`src/rtl/mem_stage_if.sv`:
```
// Data-memory bus between the memory stage and data memory.
// One access is outstanding at a time. req is held until ack.
// rdata is valid in the same cycle as ack.
//   master (mem_stage): drives req, we, addr, wdata, wstrb; receives ack, rdata
//   slave  (memory)   : the reverse
interface mem_stage_if;
    logic        req;
    logic        we;
    logic [31:0] addr;
    logic [31:0] wdata;
    logic [3:0]  wstrb;
    logic        ack;
    logic [31:0] rdata;

    modport master (output req, we, addr, wdata, wstrb, input ack, rdata);
    modport slave  (input req, we, addr, wdata, wstrb, output ack, rdata);
endinterface

```
`src/rtl/mem_stage.sv`:
```
// Memory-access stage: sits between EX/MEM and mem_wb_reg.
// Issues loads and stores over the dmem req/ack bus, and stalls upstream while an
// access is outstanding. It aligns store lanes and extends load data. It registers
// the write-back payload.
// Ports:
//   clk, rst                  clock; synchronous active-low reset
//   ex_mem_*                  instruction from the EX/MEM register
//   dmem                      data-memory bus (master side)
//   mem_stall                 combinational; upstream holds EX/MEM while high
//   misalign_exc              one-cycle pulse after a misaligned access is dropped
//   mem_wb_*                  registered write-back payload
module mem_stage #(
    parameter int XLEN = 32
) (
    input  logic            clk,
    input  logic            rst,
    input  logic            ex_mem_valid,
    input  logic [4:0]      ex_mem_rdaddr,
    input  logic [XLEN-1:0] ex_mem_alu_result,
    input  logic [XLEN-1:0] ex_mem_rs2data,
    input  logic            ex_mem_memread,
    input  logic            ex_mem_memwrite,
    input  logic [2:0]      ex_mem_funct3,
    input  logic            ex_mem_regwrite,
    mem_stage_if.master     dmem,
    output logic            mem_stall,
    output logic            misalign_exc,
    output logic            mem_wb_valid,
    output logic [4:0]      mem_wb_rdaddr,
    output logic [XLEN-1:0] mem_wb_wbdata,
    output logic            mem_wb_regwrite
);

    typedef enum logic {S_IDLE, S_WAIT} state_t;
    state_t state;

    // Fields of the accepted memory op. They are captured at issue so that write-back
    // does not depend on upstream still holding EX/MEM.
    logic [4:0]  pend_rd;
    logic        pend_rw;
    logic        pend_load;
    logic [2:0]  pend_f3;
    logic [1:0]  pend_off;
    logic [31:0] pend_alu;

    logic        is_mem, acc_byte, acc_half, acc_word, misalign, accept;
    logic [1:0]  off;
    logic [3:0]  st_strb;
    logic [31:0] st_data;
    logic [7:0]  ld_byte;
    logic [15:0] ld_half;
    logic [31:0] ld_data;

    assign is_mem = ex_mem_memread | ex_mem_memwrite;
    assign off    = ex_mem_alu_result[1:0];

    // funct3[2] selects zero-extension only for loads. A store with funct3 1xx is a
    // full-word store.
    assign acc_byte = (ex_mem_funct3[1:0] == 2'b00) & (~ex_mem_funct3[2] | ex_mem_memread);
    assign acc_half = (ex_mem_funct3[1:0] == 2'b01) & (~ex_mem_funct3[2] | ex_mem_memread);
    assign acc_word = ~acc_byte & ~acc_half;

    assign misalign = is_mem & ((acc_half & off[0]) | (acc_word & (off != 2'b00)));
    assign accept   = (state == S_IDLE) & ex_mem_valid & is_mem & ~misalign;

    assign mem_stall = accept | ((state == S_WAIT) & ~dmem.ack);

    always_comb begin
        st_strb = 4'b1111;
        st_data = ex_mem_rs2data;
        if (acc_byte) begin
            st_strb = 4'b0001 << off;
            st_data = {4{ex_mem_rs2data[7:0]}};
        end else if (acc_half) begin
            st_strb = 4'b0011 << off;
            st_data = {2{ex_mem_rs2data[15:0]}};
        end
    end

    always_comb begin
        ld_byte = dmem.rdata[{pend_off, 3'b000} +: 8];
        ld_half = pend_off[1] ? dmem.rdata[31:16] : dmem.rdata[15:0];
        case (pend_f3)
            3'b000:  ld_data = {{24{ld_byte[7]}}, ld_byte};
            3'b001:  ld_data = {{16{ld_half[15]}}, ld_half};
            3'b100:  ld_data = {24'd0, ld_byte};
            3'b101:  ld_data = {16'd0, ld_half};
            default: ld_data = dmem.rdata;
        endcase
    end

    always_ff @(posedge clk) begin
        if (!rst) begin
            state           <= S_IDLE;
            dmem.req        <= 1'b0;
            dmem.we         <= 1'b0;
            dmem.addr       <= '0;
            dmem.wdata      <= '0;
            dmem.wstrb      <= '0;
            misalign_exc    <= 1'b0;
            mem_wb_valid    <= 1'b0;
            mem_wb_rdaddr   <= '0;
            mem_wb_wbdata   <= '0;
            mem_wb_regwrite <= 1'b0;
            pend_rd         <= '0;
            pend_rw         <= 1'b0;
            pend_load       <= 1'b0;
            pend_f3         <= '0;
            pend_off        <= '0;
            pend_alu        <= '0;
        end else begin
            misalign_exc <= 1'b0;
            case (state)
                S_IDLE: begin
                    if (!ex_mem_valid) begin
                        mem_wb_valid    <= 1'b0;
                        mem_wb_regwrite <= 1'b0;
                    end else if (!is_mem) begin
                        mem_wb_valid    <= 1'b1;
                        mem_wb_rdaddr   <= ex_mem_rdaddr;
                        mem_wb_wbdata   <= ex_mem_alu_result;
                        mem_wb_regwrite <= ex_mem_regwrite;
                    end else if (misalign) begin
                        misalign_exc    <= 1'b1;
                        mem_wb_valid    <= 1'b0;
                        mem_wb_regwrite <= 1'b0;
                    end else begin
                        state           <= S_WAIT;
                        dmem.req        <= 1'b1;
                        dmem.we         <= ex_mem_memwrite;
                        dmem.addr       <= {ex_mem_alu_result[31:2], 2'b00};
                        dmem.wdata      <= st_data;
                        dmem.wstrb      <= ex_mem_memwrite ? st_strb : 4'b0000;
                        mem_wb_valid    <= 1'b0;
                        mem_wb_regwrite <= 1'b0;
                        pend_rd         <= ex_mem_rdaddr;
                        pend_rw         <= ex_mem_regwrite;
                        pend_load       <= ex_mem_memread;
                        pend_f3         <= ex_mem_funct3;
                        pend_off        <= off;
                        pend_alu        <= ex_mem_alu_result;
                    end
                end
                S_WAIT: begin
                    if (dmem.ack) begin
                        state           <= S_IDLE;
                        dmem.req        <= 1'b0;
                        mem_wb_valid    <= 1'b1;
                        mem_wb_rdaddr   <= pend_rd;
                        mem_wb_regwrite <= pend_rw;
                        mem_wb_wbdata   <= pend_load ? ld_data : pend_alu;
                    end else begin
                        mem_wb_valid    <= 1'b0;
                        mem_wb_regwrite <= 1'b0;
                    end
                end
            endcase
        end
    end

endmodule

```
`src/flat_wrapper.sv`:
```
// flat-port wrapper written by rule: the top's interface ports become plain ports
module mem_stage_flat 
#(
    parameter int XLEN = 32
)
  (clk, rst, ex_mem_valid, ex_mem_rdaddr, ex_mem_alu_result, ex_mem_rs2data, ex_mem_memread, ex_mem_memwrite, ex_mem_funct3, ex_mem_regwrite, mem_stall, misalign_exc, mem_wb_valid, mem_wb_rdaddr, mem_wb_wbdata, mem_wb_regwrite, dmem_req, dmem_we, dmem_addr, dmem_wdata, dmem_wstrb, dmem_ack, dmem_rdata);
  mem_stage_if dmem_i ();
  input  logic clk;
  input  logic rst;
  input  logic ex_mem_valid;
  input  logic [4:0] ex_mem_rdaddr;
  input  logic [XLEN-1:0] ex_mem_alu_result;
  input  logic [XLEN-1:0] ex_mem_rs2data;
  input  logic ex_mem_memread;
  input  logic ex_mem_memwrite;
  input  logic [2:0] ex_mem_funct3;
  input  logic ex_mem_regwrite;
  output logic mem_stall;
  output logic misalign_exc;
  output logic mem_wb_valid;
  output logic [4:0] mem_wb_rdaddr;
  output logic [XLEN-1:0] mem_wb_wbdata;
  output logic mem_wb_regwrite;
  output wire logic [$bits(dmem_i.req)-1:0] dmem_req;
  output wire logic [$bits(dmem_i.we)-1:0] dmem_we;
  output wire logic [$bits(dmem_i.addr)-1:0] dmem_addr;
  output wire logic [$bits(dmem_i.wdata)-1:0] dmem_wdata;
  output wire logic [$bits(dmem_i.wstrb)-1:0] dmem_wstrb;
  input wire logic [$bits(dmem_i.ack)-1:0] dmem_ack;
  input wire logic [$bits(dmem_i.rdata)-1:0] dmem_rdata;
  assign dmem_req = dmem_i.req;
  assign dmem_we = dmem_i.we;
  assign dmem_addr = dmem_i.addr;
  assign dmem_wdata = dmem_i.wdata;
  assign dmem_wstrb = dmem_i.wstrb;
  assign dmem_i.ack = dmem_ack;
  assign dmem_i.rdata = dmem_rdata;
  mem_stage #(.XLEN(XLEN)) u_core (.clk(clk), .rst(rst), .ex_mem_valid(ex_mem_valid), .ex_mem_rdaddr(ex_mem_rdaddr), .ex_mem_alu_result(ex_mem_alu_result), .ex_mem_rs2data(ex_mem_rs2data), .ex_mem_memread(ex_mem_memread), .ex_mem_memwrite(ex_mem_memwrite), .ex_mem_funct3(ex_mem_funct3), .ex_mem_regwrite(ex_mem_regwrite), .dmem(dmem_i), .mem_stall(mem_stall), .misalign_exc(misalign_exc), .mem_wb_valid(mem_wb_valid), .mem_wb_rdaddr(mem_wb_rdaddr), .mem_wb_wbdata(mem_wb_wbdata), .mem_wb_regwrite(mem_wb_regwrite));
endmodule
```
`config.mk`:
```
export PLATFORM = ihp-sg13g2
export DESIGN_NAME = mem_stage_flat
export DESIGN_NICKNAME = d
export VERILOG_FILES = /design/src/rtl/mem_stage_if.sv /design/src/rtl/mem_stage.sv /design/src/flat_wrapper.sv
export SDC_FILE = /design/constraint.sdc
export NUM_CORES = 1
export LEC_CHECK = 0
export ABC_CLOCK_PERIOD_IN_PS = 3400
export BUFFER_PORTS_ARGS = -buffer_cell sg13g2_buf_2
export CAP_MARGIN = 30
export CORE_MARGIN = 25
export CORE_UTILIZATION = 58
export DETAILED_ROUTE_END_ITERATION = 10
export PLACE_DENSITY_LB_ADDON = 0.3
export SYNTH_ARGS = -nofsm -noshare
export SYNTH_HDL_FRONTEND = slang
export SYNTH_SLANG_ARGS = --single-unit
```
`constraint.sdc`:
```
create_clock -name clk -period 3.4 [get_ports clk]
set_input_delay 0.68 -clock clk [delete_from_list [all_inputs] [get_ports clk]]
set_output_delay 0.68 -clock clk [all_outputs]
set_load 0.01 [all_outputs]
```
======== Word-level counts from Yosys, hierarchy flattened ========
Cells that the tools add are included.
operators by class
  $lt $le $gt $ge ......................... 0
  eq/ne operators ......................... 9
  add/sub/neg operators ................... 0
  multipliers ............................. 0
  shift-type cells ........................ 3
  divide/modulo/power cells ............... 0
  bitwise operators ....................... 23
  multiplexer cells ....................... 35
  reduce and logical (&&, ||, !) cells .... 7
operators by type and width
  kind                                                  count
  2-to-1 mux 32 bit                                     6
  one-hot mux 32 bit (4 select lines)                   1
  one-hot mux 32 bit (2 select lines)                   1
  variable part select 32 x 6 -> 8 bit                  1
  2-to-1 mux 16 bit                                     1
  2-to-1 mux 1 bit                                      15
  2-to-1 mux 5 bit                                      3
  2-to-1 mux 4 bit                                      3
  AND 1 bit                                             10
  one-hot mux 5 bit (2 select lines)                    1
  NOT 1 bit                                             9
  inequality test 2 bit (second input constant)         4
  one-hot mux 1 bit (2 select lines)                    4
  AND reduction 4 bit                                   2
  equality test 3 bit (second input constant)           2
  OR 1 bit                                              4
  OR reduction 4 bit                                    1
  left shift 1 x 2 -> 4 bit (first input constant)      1
  left shift 2 x 2 -> 4 bit (first input constant)      1
  equality test 3 x 1 -> 1 bit (second input constant)  1
  zero test 3 bit                                       1
  AND reduction 3 bit                                   1
  equality test 2 x 1 -> 1 bit (second input constant)  1
  zero test 2 bit                                       1
  other kinds (2)                                       2
word-level totals
  bits in read-only memories .............. 0
  latch bits .............................. 0
  output and inout bits ................... 111
  bits of input ports ..................... 111
  word-level logic and storage cells ...... 94
  register bits after elaboration ......... 153
  memories kept ........................... 0
  memory bits (writable) .................. 0

======== Longest topological paths before layout ========
Gate-level depths: netlist of run 1.
  depth in word-level cells ............... 12
  mapped depth ............................ 9
  gate-level depth less buffers ........... 5

======== Least setup slack after synthesis of run 1 ========
No wires, ideal clock.
  path kind ............................... in2out
  from .................................... input ex_mem_memread
  to ...................................... output mem_stall
  stages .................................. 8
  arrival ................................. 1441 ps
  path buffers ............................ 4
  path slack .............................. 1279 ps
  data required time ...................... 2720 ps
  cell sequence ........................... nand2b_2 nor2b_2 buf_8 o21ai_1 buf_8 buf_16 buf_16 o21ai_1
between the ends
  word-level cells in the longest chain between the ends .. 10
  elaborated cells on any way between the ends .. 15
  classes of those cells .................. bitwise: 15
RTL lines
  what                                 line                              source
  from (decl)                          flat_wrapper.sv:14                input logic ex_mem_memread;
  OR 1 bit                             mem_stage.sv:59, mem_stage.sv:60
  AND 1 bit, on equally long branches  mem_stage.sv:59, mem_stage.sv:60
  NOT 1 bit                            mem_stage.sv:61                   assign acc_word = ~acc_byte & ~acc_half;
  AND 1 bit                            mem_stage.sv:61
  AND 1 bit                            mem_stage.sv:63                   assign misalign = is_mem & ((acc_half & off[0]) | (acc_word & (off != 2'b00)));
  OR 1 bit                             mem_stage.sv:63
  AND 1 bit                            mem_stage.sv:63
  NOT 1 bit (no line)                  -
  AND 1 bit *                          mem_stage.sv:64                   assign accept = (state == S_IDLE) & ex_mem_valid & is_mem & ~misalign;
  OR 1 bit *                           mem_stage.sv:66                   assign mem_stall = accept | ((state == S_WAIT) & ~dmem.ack);
  to (decl)                            flat_wrapper.sv:18                output logic mem_stall;
Mark *: on every way between the ends. The rest lies on a longest branch, timed or not.

======== Worst setup path in the final report of run 1 ========
  from .................................... input ex_mem_alu_result[0]
  to ...................................... output mem_stall
between the ends
  word-level cells in the longest chain between the ends .. 7
  elaborated cells on any way between the ends .. 8
  classes of those cells .................. bitwise: 7; reduce/logical: 1
RTL lines
  what                   line                source
  from (decl)            flat_wrapper.sv:12  input logic [XLEN-1:0] ex_mem_alu_result;
  nonzero test 2 bit     mem_stage.sv:63
  AND 1 bit              mem_stage.sv:63
  OR 1 bit *             mem_stage.sv:63
  AND 1 bit *            mem_stage.sv:63
  NOT 1 bit (no line) *  -
  AND 1 bit *            mem_stage.sv:64
  OR 1 bit *             mem_stage.sv:66
Marks and branches as above.

==> metrics, run 1 <==
fin nets 1270; post-layout min period 2100 ps; startpoint type of the worst setup path input pin; Setup Skew 6.82 ps; die width 200 µm; Metal2 wire length 17.9 mm; Hold WC Path Type reg2reg; pre-CTS WS 1110 ps; critical path's slowest cell buf_1; Rel. slew slack 87.7%; DR vias 6772; Post-DP HPWL 26.7 mm; Max Clock Freq 476 MHz; Syn Area/Cell 16.6 µm²; Pwr Total 4.44 mW; critical-path maximum fanout 7; CTS resizes 0; CP Buf/Inv Count 3; final std cells w/o fill 1164; RSZ-0062 raised after global routing false; Metal4 Routed Length 1.40 mm; slowest stage delay, CP 130 ps; Critical Path End Type primary output; Least-Margin Pin Slew 309 ps; status finished with violations; synth cell count leaders dfrbpq_1 (121), mux2_1 (85), buf_1 (73); Final Hold Fails 0; most frequent cell after synthesis dfrbpq_1; Initial Utilization 59.4%; Synth warnings 1; number of max-cap violations 0; Final Setup Violations 0; Clock Tree Root buf_8; Antenna Nets Post-Route 0; Layout Utilization 77.4%; period utilisation layout 61.8%; Routed Wire Length 33.9 mm; Die H 200 µm; die footprint 40100 µm²; Initial DRT Pass Iterations 5; Tap Cells 0; share of layout cells above drive strength 1 23.8%; Syn-to-layout area delta 30.2%; ys flop type dfrbpq_1; Worst Hold Slack 298 ps; Clock Latency Late Sink 370 ps; clock-pin slew on the worst setup and hold paths 20 ps; Top Ports 222; Post-Syn Area 13100 µm²; crit-path cells buf_2 -> buf_1 -> and2_1 -> nor3_2 -> o21ai_1 -> o21ai_1 -> buf_2; DRT iter0 DRCs 618; Max Buffers Root-to-Sink 3; Core Area 22000 µm²; ant diodes 0; critical path arrival 1420 ps; PD cells 261 nW/µm²; dpl cells 1108; Port Buffer Count 219; post-route setup slack 1300 ps; failing checks max-fanout violations; post-route cell area 17000 µm²; CP required 2720 ps; gr ovfl total 0; initial antenna violation count 0; first-pass GRT wire length 49.2 mm; row count 39; register area share after synthesis 45.3%; H-tree depth 5; max-fanout violation count 1; Vias per Instance 5.82; max layer used Metal4; Slew Viols, Final 0; DRC errors left 0; cell count after synthesis 786; largest net degree at the start of global routing 17; Top delay family on crit path buffers and inverters; Post-CTS Hold Fix Bufs 0; Yosys cell types 35; leak pwr 433 nW; Setup TNS Final 0 ps; Metal3 wire len 14.6 mm; RD Place Congestion 0.557; Seq cells post-synth 121; CTS Buf Count 49; Post-CTS Setup Bufs 0; most area-consuming cells after synthesis dfrbpq_1 (45%), mux2_1 (12%), o21ai_1 (4.7%); mean routed wirelength per cell 29.2 µm; vias in the first global route 6765; Yosys top cell area share 45.3%; clock sinks 121; Yosys top cell by area dfrbpq_1; overall global routing resource usage 11.1%; Post-Place Cell Area 15500 µm²; TritonCTS clock tree built; worst vdd ir 0.00450 V; CP Class in2out
-- kinds of logic after synthesis --
| kind of cell | synth area share [%] |
|---|---|
| muxes | 11.8 |
| buffers and inverters | 8.42 |
| and+or+nand+nor | 20.3 |
| AOI/OAI and AO/OA | 13.8 |
| xor gates and xnor gates | 0.222 |
| DFF | 45.3 |
| other | 0.111 |
-- power by group --
group / total (mW) / switching (mW) / internal [mW]
clock network: 1.96 / 0.560 / 1.40
logic: 0.419 / 0.225 / 0.194
registers: 2.06 / 0.0320 / 2.03
total: 4.44 / 0.818 / 3.62
-- registers in the layout (all words and copies together) (netlist names) --
register                flops
u_core.state                1
u_core.mem_wb_rdaddr        5
u_core.dmem.we              1
u_core.dmem.wdata          32
u_core.mem_wb_valid         1
u_core.dmem.addr            1
u_core.pend_f3              3
u_core.pend_rd              5
u_core.mem_wb_wbdata       32
u_core.dmem.req             1
u_core.dmem.wstrb           4
u_core.pend_load            1
u_core.mem_wb_regwrite      1
u_core.pend_rw              1
u_core.misalign_exc         1
u_core.pend_alu            31
-- worst register-to-register path, stage by stage, from the launching register on --
cell and delay, ps:
dfrbpq_1 260, nand2b_1 140, nor3_2 60, o21ai_1 80, buf_1 210, buf_1 180, buf_1 190, buf_1 190
mux2_1 210, and2_1 80
-- cell type report --
class                      instances  area, µm²
clock buffer                      49       1500
clock inverter                     7       38.1
fill                             962       4970
inverter                           4       23.6
multi-input combinational        555       6040
sequential                       121       5930
tie                              123        893
timing repair buffer             305       2610
-- path summary, 6_finish.rpt --
kind                         from                   end  slack [ps]  depth (start not counted)
min               u_core.dmem.req       u_core.dmem.req         300                          2
min reg2reg       u_core.dmem.req       u_core.dmem.req         300                          2
max          ex_mem_alu_result[0]             mem_stall        1300                          7
max reg2reg          u_core.state  u_core.dmem.wdata[4]        1680                          9
-- metal layers --
metal,GRT usage [%],vias to the layer above
Metal1,-,3457
Metal2,28.5,3093
Metal3,17.0,222
Metal4,0.190,0
Metal5,0,-
-- cells in the final DEF, fill, tap and decap left out, drive strengths merged --
master / count
a22oi: 7
nand4: 4
a21o: 17
nand2b: 22
nor2b: 36
nand2: 38
xnor2: 2
nor4: 2
tiehi: 121
inv: 11
nand3: 52
tielo: 2
nor3: 24
buf: 354
or2: 6
and3: 5
a221oi: 37
nand3b: 2
a21oi: 39
mux2: 85
dfrbpq: 121
nor2: 45
and2: 61
and4: 3
o21ai: 68
Power figures use the tool's default switching activity.
==> inputs of run 2 (changes only) <==
Settings changed: ABC_AREA from default to 1, ABC_CLOCK_PERIOD_IN_PS 3400 to 2020, CORE_UTILIZATION 58 to 53.
Clock period 3.4 ns to 2.02 ns, I/O delays scaled along.
==> metrics, run 2 <==
status finished with violations (unchanged); failing checks max-fanout violations (unchanged); Initial DRT Pass Iterations 5 (unchanged); Core Area 23000 µm² (was 22000 µm²); CTS Buf Count 49 (unchanged); leak pwr 509 nW (was 433 nW); critical path's slowest cell dfrbpq_1 (was buf_1); Routed Wire Length 32.8 mm (was 33.9 mm); post-layout min period 1780 ps; Slew Viols, Final 0 (unchanged); critical path arrival 1380 ps (was 1420 ps); Port Buffer Count 219 (unchanged); Top cell by count, worst path nand2_1; Hold WC Path Type in2reg (was reg2reg); most common cell after layout, fill and taps aside buf_2 (unchanged); Final Hold Fails 0 (unchanged); Post-CTS Setup Bufs 0 (unchanged); number of max-cap violations 0 (unchanged); Clock Tree Root buf_8 (unchanged); Clock Latency Late Sink 370 ps (about the same); Syn-to-layout area delta 33.3% (was 30.2%); Top Ports 222 (unchanged); Syn Area/Cell 14.1 µm² (was 16.6 µm²); final std cells w/o fill 1273 (was 1164); synth cell count leaders a21oi_1 (179), nand2_1 (142), dfrbpq_1 (121) (was dfrbpq_1 (121), mux2_1 (85), buf_1 (73)); initial antenna violation count 0 (unchanged); Setup TNS Final 0 ps (unchanged); CP Buf/Inv Count 4 (was 3); ys flop type dfrbpq_1 (unchanged); clock-pin slew on the worst setup and hold paths 30 ps (was 20 ps); clock sinks 121 (unchanged); cell count after synthesis 879 (was 786); CTS resizes 0 (unchanged); die width 203 µm (was 200 µm); Die H 203 µm (was 200 µm); Top delay family on crit path buffers and inverters (unchanged); most frequent cell after synthesis a21oi_1 (was dfrbpq_1); dpl cells 1217 (was 1108); commonest non-fill, non-tap cells in the layout buf_2 (221), a21oi_1 (179), nand2_1 (142), dfrbpq_1 (121), tiehi (121) (was buf_2 (219), dfrbpq_1 (121), tiehi (121), buf_1 (86), mux2_1 (85)); Antenna Nets Post-Route 0 (unchanged); fin nets 1379 (was 1270); Post-CTS Hold Fix Bufs 0 (unchanged); RD Place Congestion 0.578 (was 0.557); share of layout cells above drive strength 1 23.5% (was 23.8%); Synth warnings 1 (unchanged); vias in the first global route 6900 (was 6765); Critical Path End Type primary output (unchanged); Least-Margin Pin Slew 240 ps (was 309 ps); Final Setup Violations 0 (unchanged); Yosys cell types 29 (was 35); post-route cell area 16500 µm² (was 17000 µm²); CP Class reg2out (was in2out); Yosys top cell by area dfrbpq_1 (unchanged); startpoint type of the worst setup path flip-flop (was input pin); gr ovfl total 0 (unchanged); Post-Syn Area 12400 µm² (was 13100 µm²); filler instances 1149 (was 962); most area-consuming cells after synthesis dfrbpq_1 (48%), a21oi_1 (13%), nand2_1 (8.3%) (was dfrbpq_1 (45%), mux2_1 (12%), o21ai_1 (4.7%)); Max Buffers Root-to-Sink 3 (unchanged); DRT iter0 DRCs 515 (was 618); CP required 1620 ps (was 2720 ps); Post-DP HPWL 27.0 mm (was 26.7 mm); PD cells 457 nW/µm² (was 261 nW/µm²); RSZ-0062 raised after global routing false (unchanged); critical-path maximum fanout 8 (was 7); first-pass GRT wire length 49.3 mm (was 49.2 mm); biggest regs u_core.dmem.wdata: 32 flops, u_core.mem_wb_wbdata: 32 flops, u_core.pend_alu: 31 flops (unchanged); period utilisation layout 88.2%; H-tree depth 5 (unchanged); Post-Place Cell Area 14900 µm² (was 15500 µm²); DR vias 6972 (was 6772); Rel. slew slack 90.4% (was 87.7%); Seq cells post-synth 121 (unchanged); mean routed wirelength per cell 25.8 µm (was 29.2 µm); Tap Cells 0 (unchanged); largest net degree at the start of global routing 17 (unchanged); Vias per Instance 5.48 (was 5.82); Layout Utilization 71.6% (was 77.4%); Yosys top cell area share 47.9% (was 45.3%); Pwr Total 7.53 mW (was 4.44 mW); max-fanout violation count 1 (unchanged); Initial Utilization 53.8% (was 59.4%); crit-path cells inv_8 -> buf_1 -> nand2_1 -> a21oi_1 -> nand2_1 -> buf_1 -> nand2_1 -> buf_2 (was buf_2 -> buf_1 -> and2_1 -> nor3_2 -> o21ai_1 -> o21ai_1 -> buf_2); Max Clock Freq 561 MHz; DRC errors left 0 (unchanged); ant diodes 0 (unchanged); Setup Skew 10.3 ps (was 6.82 ps); slowest stage delay, CP 210 ps (was 130 ps); worst vdd ir 0.00936 V (was 0.00450 V); row count 40 (was 39); die footprint 41100 µm² (was 40100 µm²); overall global routing resource usage 10.6% (was 11.1%); TritonCTS clock tree built (unchanged); register area share after synthesis 47.9% (was 45.3%)
run 2: cell types whose count changed in the layout (fill, tap and decap cells not counted), sizes merged, moves of 42 or more:
cell / change
a21oi: +141
o21ai: +42
inv: +87
and2: -60
nand2: +123
mux2: -85
run 2: metal layers:
layer / wire [µm] / track usage [%]
Metal3: 14700 / 16.6
Metal4: 1240 / 0.0211
Metal5: 0 / 0
Metal2: 16900 / 26.7
run 2: report_power, final:
group,switching [mW],internal (mW)
Combinational,0.453,0.271
Clock,0.940,2.35
Sequential,0.0564,3.45
Total,1.45,6.08
run 2: worst paths after layout:
kind                   startpoint                       end  slack, ps  cells after the start
max                  u_core.state                 mem_stall        240                      8
min              ex_mem_rdaddr[3]         u_core.pend_rd[3]        250                      3
max reg2reg          u_core.state  u_core.mem_wb_wbdata[19]        540                      7
min reg2reg  u_core.dmem.wdata[3]      u_core.dmem.wdata[3]        290                      2
run 2: worst reg2reg max path, stage by stage, from the launching register on:
cell	delay (ps)
dfrbpq_1	230
buf_1	220
nand2_1	120
nand2_1	140
buf_1	230
buf_1	230
o21ai_1	110
a21oi_1	80
run 2: stage by stage:
| stage | hold WS [ps] | worst slack (ps) |
|---|---|---|
| floorplan | 266 | 508 |
| global placement | 276 | 418 |
| detailed placement | 282 | 360 |
| CTS | 210 | 223 |
| global route | 210 | 115 |
| finish | 245 | 239 |
run 2: cells by family (layout without fill, tap and decap cells):
group / Yosys count / after routing / share of synthesized area, %
AOI/OAI and AO/OA: 304 / 304 / 22.6
other: 2 / 123 / 0.117
DFF: 121 / 121 / 47.9
and+or+nand+nor: 266 / 266 / 17.3
buffers and inverters: 186 / 459 / 12.1
run 2: cell type report:
class                   count  area (µm²)  area share, %
tie cells                 123         893           5.42
multi-input cells         570        4930           29.9
repair buffers            312        2670           16.2
inverters                  91         517           3.14
flip-flops and latches    121        5930           36.0
clock inverters             7        38.1          0.231
clock buffers              49        1500           9.13
==> inputs of run 3 (changes only) <==
Settings changed: CORE_MARGIN 25 to default, CORE_UTILIZATION 53 to 54, CTS_BUF_LIST from default to sg13g2_buf_4 sg13g2_buf_8.
==> metrics, run 3 (synthesis results as in run 2) <==
Max Clock Freq 665 MHz (was 561 MHz); hold depth 2 (was 3); Syn-to-layout area delta 30.2% (was 33.3%); Hold WC Path Type reg2reg (was in2reg); fin nets 1376 (was 1379); Pwr Total 6.84 mW (was 7.53 mW); Routed Wire Length 30.2 mm (was 32.8 mm); PD cells 424 nW/µm² (was 457 nW/µm²); DR vias 6798 (was 6972); Initial DRT Pass Iterations 5 (unchanged); TritonCTS clock tree built (unchanged); row count 39 (was 40); crit-path cells inv_8 -> buf_1 -> buf_1 -> buf_1 -> buf_1 -> buf_1 -> a21oi_1 -> a21oi_1 (was inv_8 -> buf_1 -> nand2_1 -> a21oi_1 -> nand2_1 -> buf_1 -> nand2_1 -> buf_2); clock sinks 121 (unchanged); CP Buf/Inv Count 6 (was 4); Final Setup Violations 0 (unchanged); H-tree depth 5 (unchanged); critical-path maximum fanout 8 (unchanged); overall global routing resource usage 11.7% (was 10.6%); Clock Tree Root buf_8 (unchanged); critical path arrival 1670 ps (was 1380 ps); share of layout cells above drive strength 1 23.5% (about the same); status finished with violations (unchanged); Least-Margin Pin Slew 311 ps (was 240 ps); period utilisation layout 74.4% (was 88.2%); Post-DP HPWL 24.8 mm (was 27.0 mm); gr ovfl total 0 (unchanged); filler instances 1101 (was 1149); vias in the first global route 6980 (was 6900); Power Internal 5.50 mW (was 6.08 mW); leak pwr 478 nW (was 509 nW); first-pass GRT wire length 46.1 mm (was 49.3 mm); most common cell after layout, fill and taps aside buf_2 (unchanged); commonest non-fill, non-tap cells in the layout buf_2 (222), a21oi_1 (179), nand2_1 (142), dfrbpq_1 (121), tiehi (121) (was buf_2 (221), a21oi_1 (179), nand2_1 (142), dfrbpq_1 (121), tiehi (121)); largest net degree at the start of global routing 17 (unchanged); post-route setup slack 517 ps (was 239 ps); Setup Skew 4.99 ps (was 10.3 ps); biggest regs u_core.dmem.wdata: 32 flops, u_core.mem_wb_wbdata: 32 flops, u_core.pend_alu: 31 flops (unchanged); Initial Utilization 55.7% (was 53.8%); max-fanout violation count 1 (unchanged); Rel. slew slack 87.6% (was 90.4%); RD Place Congestion 0.557 (was 0.578); mean routed wirelength per cell 23.8 µm (was 25.8 µm); Final Hold Fails 0 (unchanged); switching share of power 19.5% (was 19.3%); net switching power 1.33 mW (was 1.45 mW); clock power share 38.2% (was 43.8%); Port Buffer Count 219 (unchanged); number of max-cap violations 0 (unchanged); pre-CTS WS 311 ps (was 360 ps); Top Ports 222 (unchanged); Post-CTS Hold Fix Bufs 0 (unchanged); startpoint type of the worst setup path flip-flop (unchanged); CP required 2180 ps (was 1620 ps); Post-CTS Setup Bufs 0 (unchanged); CP Class reg2reg (was reg2out); RSZ-0062 raised after global routing false (unchanged); die width 186 µm (was 203 µm); CTS Buf Count 49 (unchanged); initial antenna violation count 0 (unchanged); Clock Latency Late Sink 300 ps (was 370 ps); DRC errors left 0 (unchanged); share of total power in sequential cells 51.3% (was 46.6%); Top cell by count, worst path buf_1 (was nand2_1); die footprint 34700 µm² (was 41100 µm²); critical path's slowest cell dfrbpq_1 (unchanged); Worst path depth 8 (unchanged); slowest stage delay, CP 220 ps (was 210 ps); DRT iter0 DRCs 507 (was 515); post-layout min period 1500 ps (was 1780 ps); clock-pin slew on the worst setup and hold paths 20 ps (was 30 ps); failing checks max-fanout violations (unchanged); Setup TNS Final 0 ps (unchanged); R2R depth 8 (was 7); Core Area 22200 µm² (was 23000 µm²); Critical Path End Type flip-flop (was primary output); Die H 186 µm (was 203 µm); Top delay family on crit path buffers and inverters (unchanged); Antenna Nets Post-Route 0 (unchanged); Max Buffers Root-to-Sink 3 (unchanged); Vias per Instance 5.35 (was 5.48); ant diodes 0 (unchanged); Comb pwr share 10.4% (was 9.6%); Worst Hold Slack 286 ps (was 245 ps); CTS resizes 0 (unchanged); Post-Place Cell Area 14900 µm² (about the same); worst vdd ir 0.00704 V (was 0.00936 V); Tap Cells 0 (unchanged); post-route cell area 16100 µm² (was 16500 µm²); Slew Viols, Final 0 (unchanged)
run 3: cell types whose count changed in the layout (fill, tap and decap cells not counted):
| cell | previous run | this run |
|---|---|---|
| buf_8 | 33 | 49 |
| buf_2 | 221 | 222 |
| buf_16 | 16 | 0 |
| buf_1 | 90 | 87 |
| buf_4 | 1 | 0 |
run 3: worst min-delay path: stages, from the launching register on:
cell and delay (ps):
dfrbpq_1 170, nand2_1 40, o21ai_1 40
run 3: power by group through the flow:
| stage | sequential, mW | combinational (mW) | clock, mW |
|---|---|---|---|
| global route | 3.52 | 0.798 | 2.77 |
| finish | 3.51 | 0.713 | 2.61 |
| detailed placement | 3.53 | 0.706 | 0 |
| CTS | 3.51 | 0.709 | 2.64 |
| global placement | 3.53 | 0.696 | 0 |
| floorplan | 3.53 | 0.429 | 0 |
run 3: path summary, 6_finish.rpt:
kind                                              start                  endpoint  slack, ps
worst max-delay path                       u_core.state  u_core.mem_wb_wbdata[27]        520
worst min-delay path            u_core.mem_wb_rdaddr[2]   u_core.mem_wb_rdaddr[2]        290
worst max register to register             u_core.state  u_core.mem_wb_wbdata[27]        520
worst min register to register  u_core.mem_wb_rdaddr[2]   u_core.mem_wb_rdaddr[2]        290
run 3: per-stage QoR:
step / utilization [%] / cells
after floorplan: - / 1000
after global placement: 67.1 / 1214
after detailed placement: 67.1 / 1214
after CTS: 72.5 / 1270
after global routing: 72.5 / 1270
final: 72.5 / 1270
run 3: cell type report:
cell class	count	area (µm²)	area share [%]
clock buffer	49	1160	7.18
clock inverter	7	38.1	0.237
inverter	91	517	3.21
multi-input combinational	570	4930	30.6
sequential	121	5930	36.8
tie	123	893	5.54
timing repair buffer	309	2650	16.4
run 3: layer usage:
layer   track usage (%)  wire, µm
Metal2             28.6     15300
Metal3             18.7     13600
Metal4            0.607      1340
Metal5                0         0
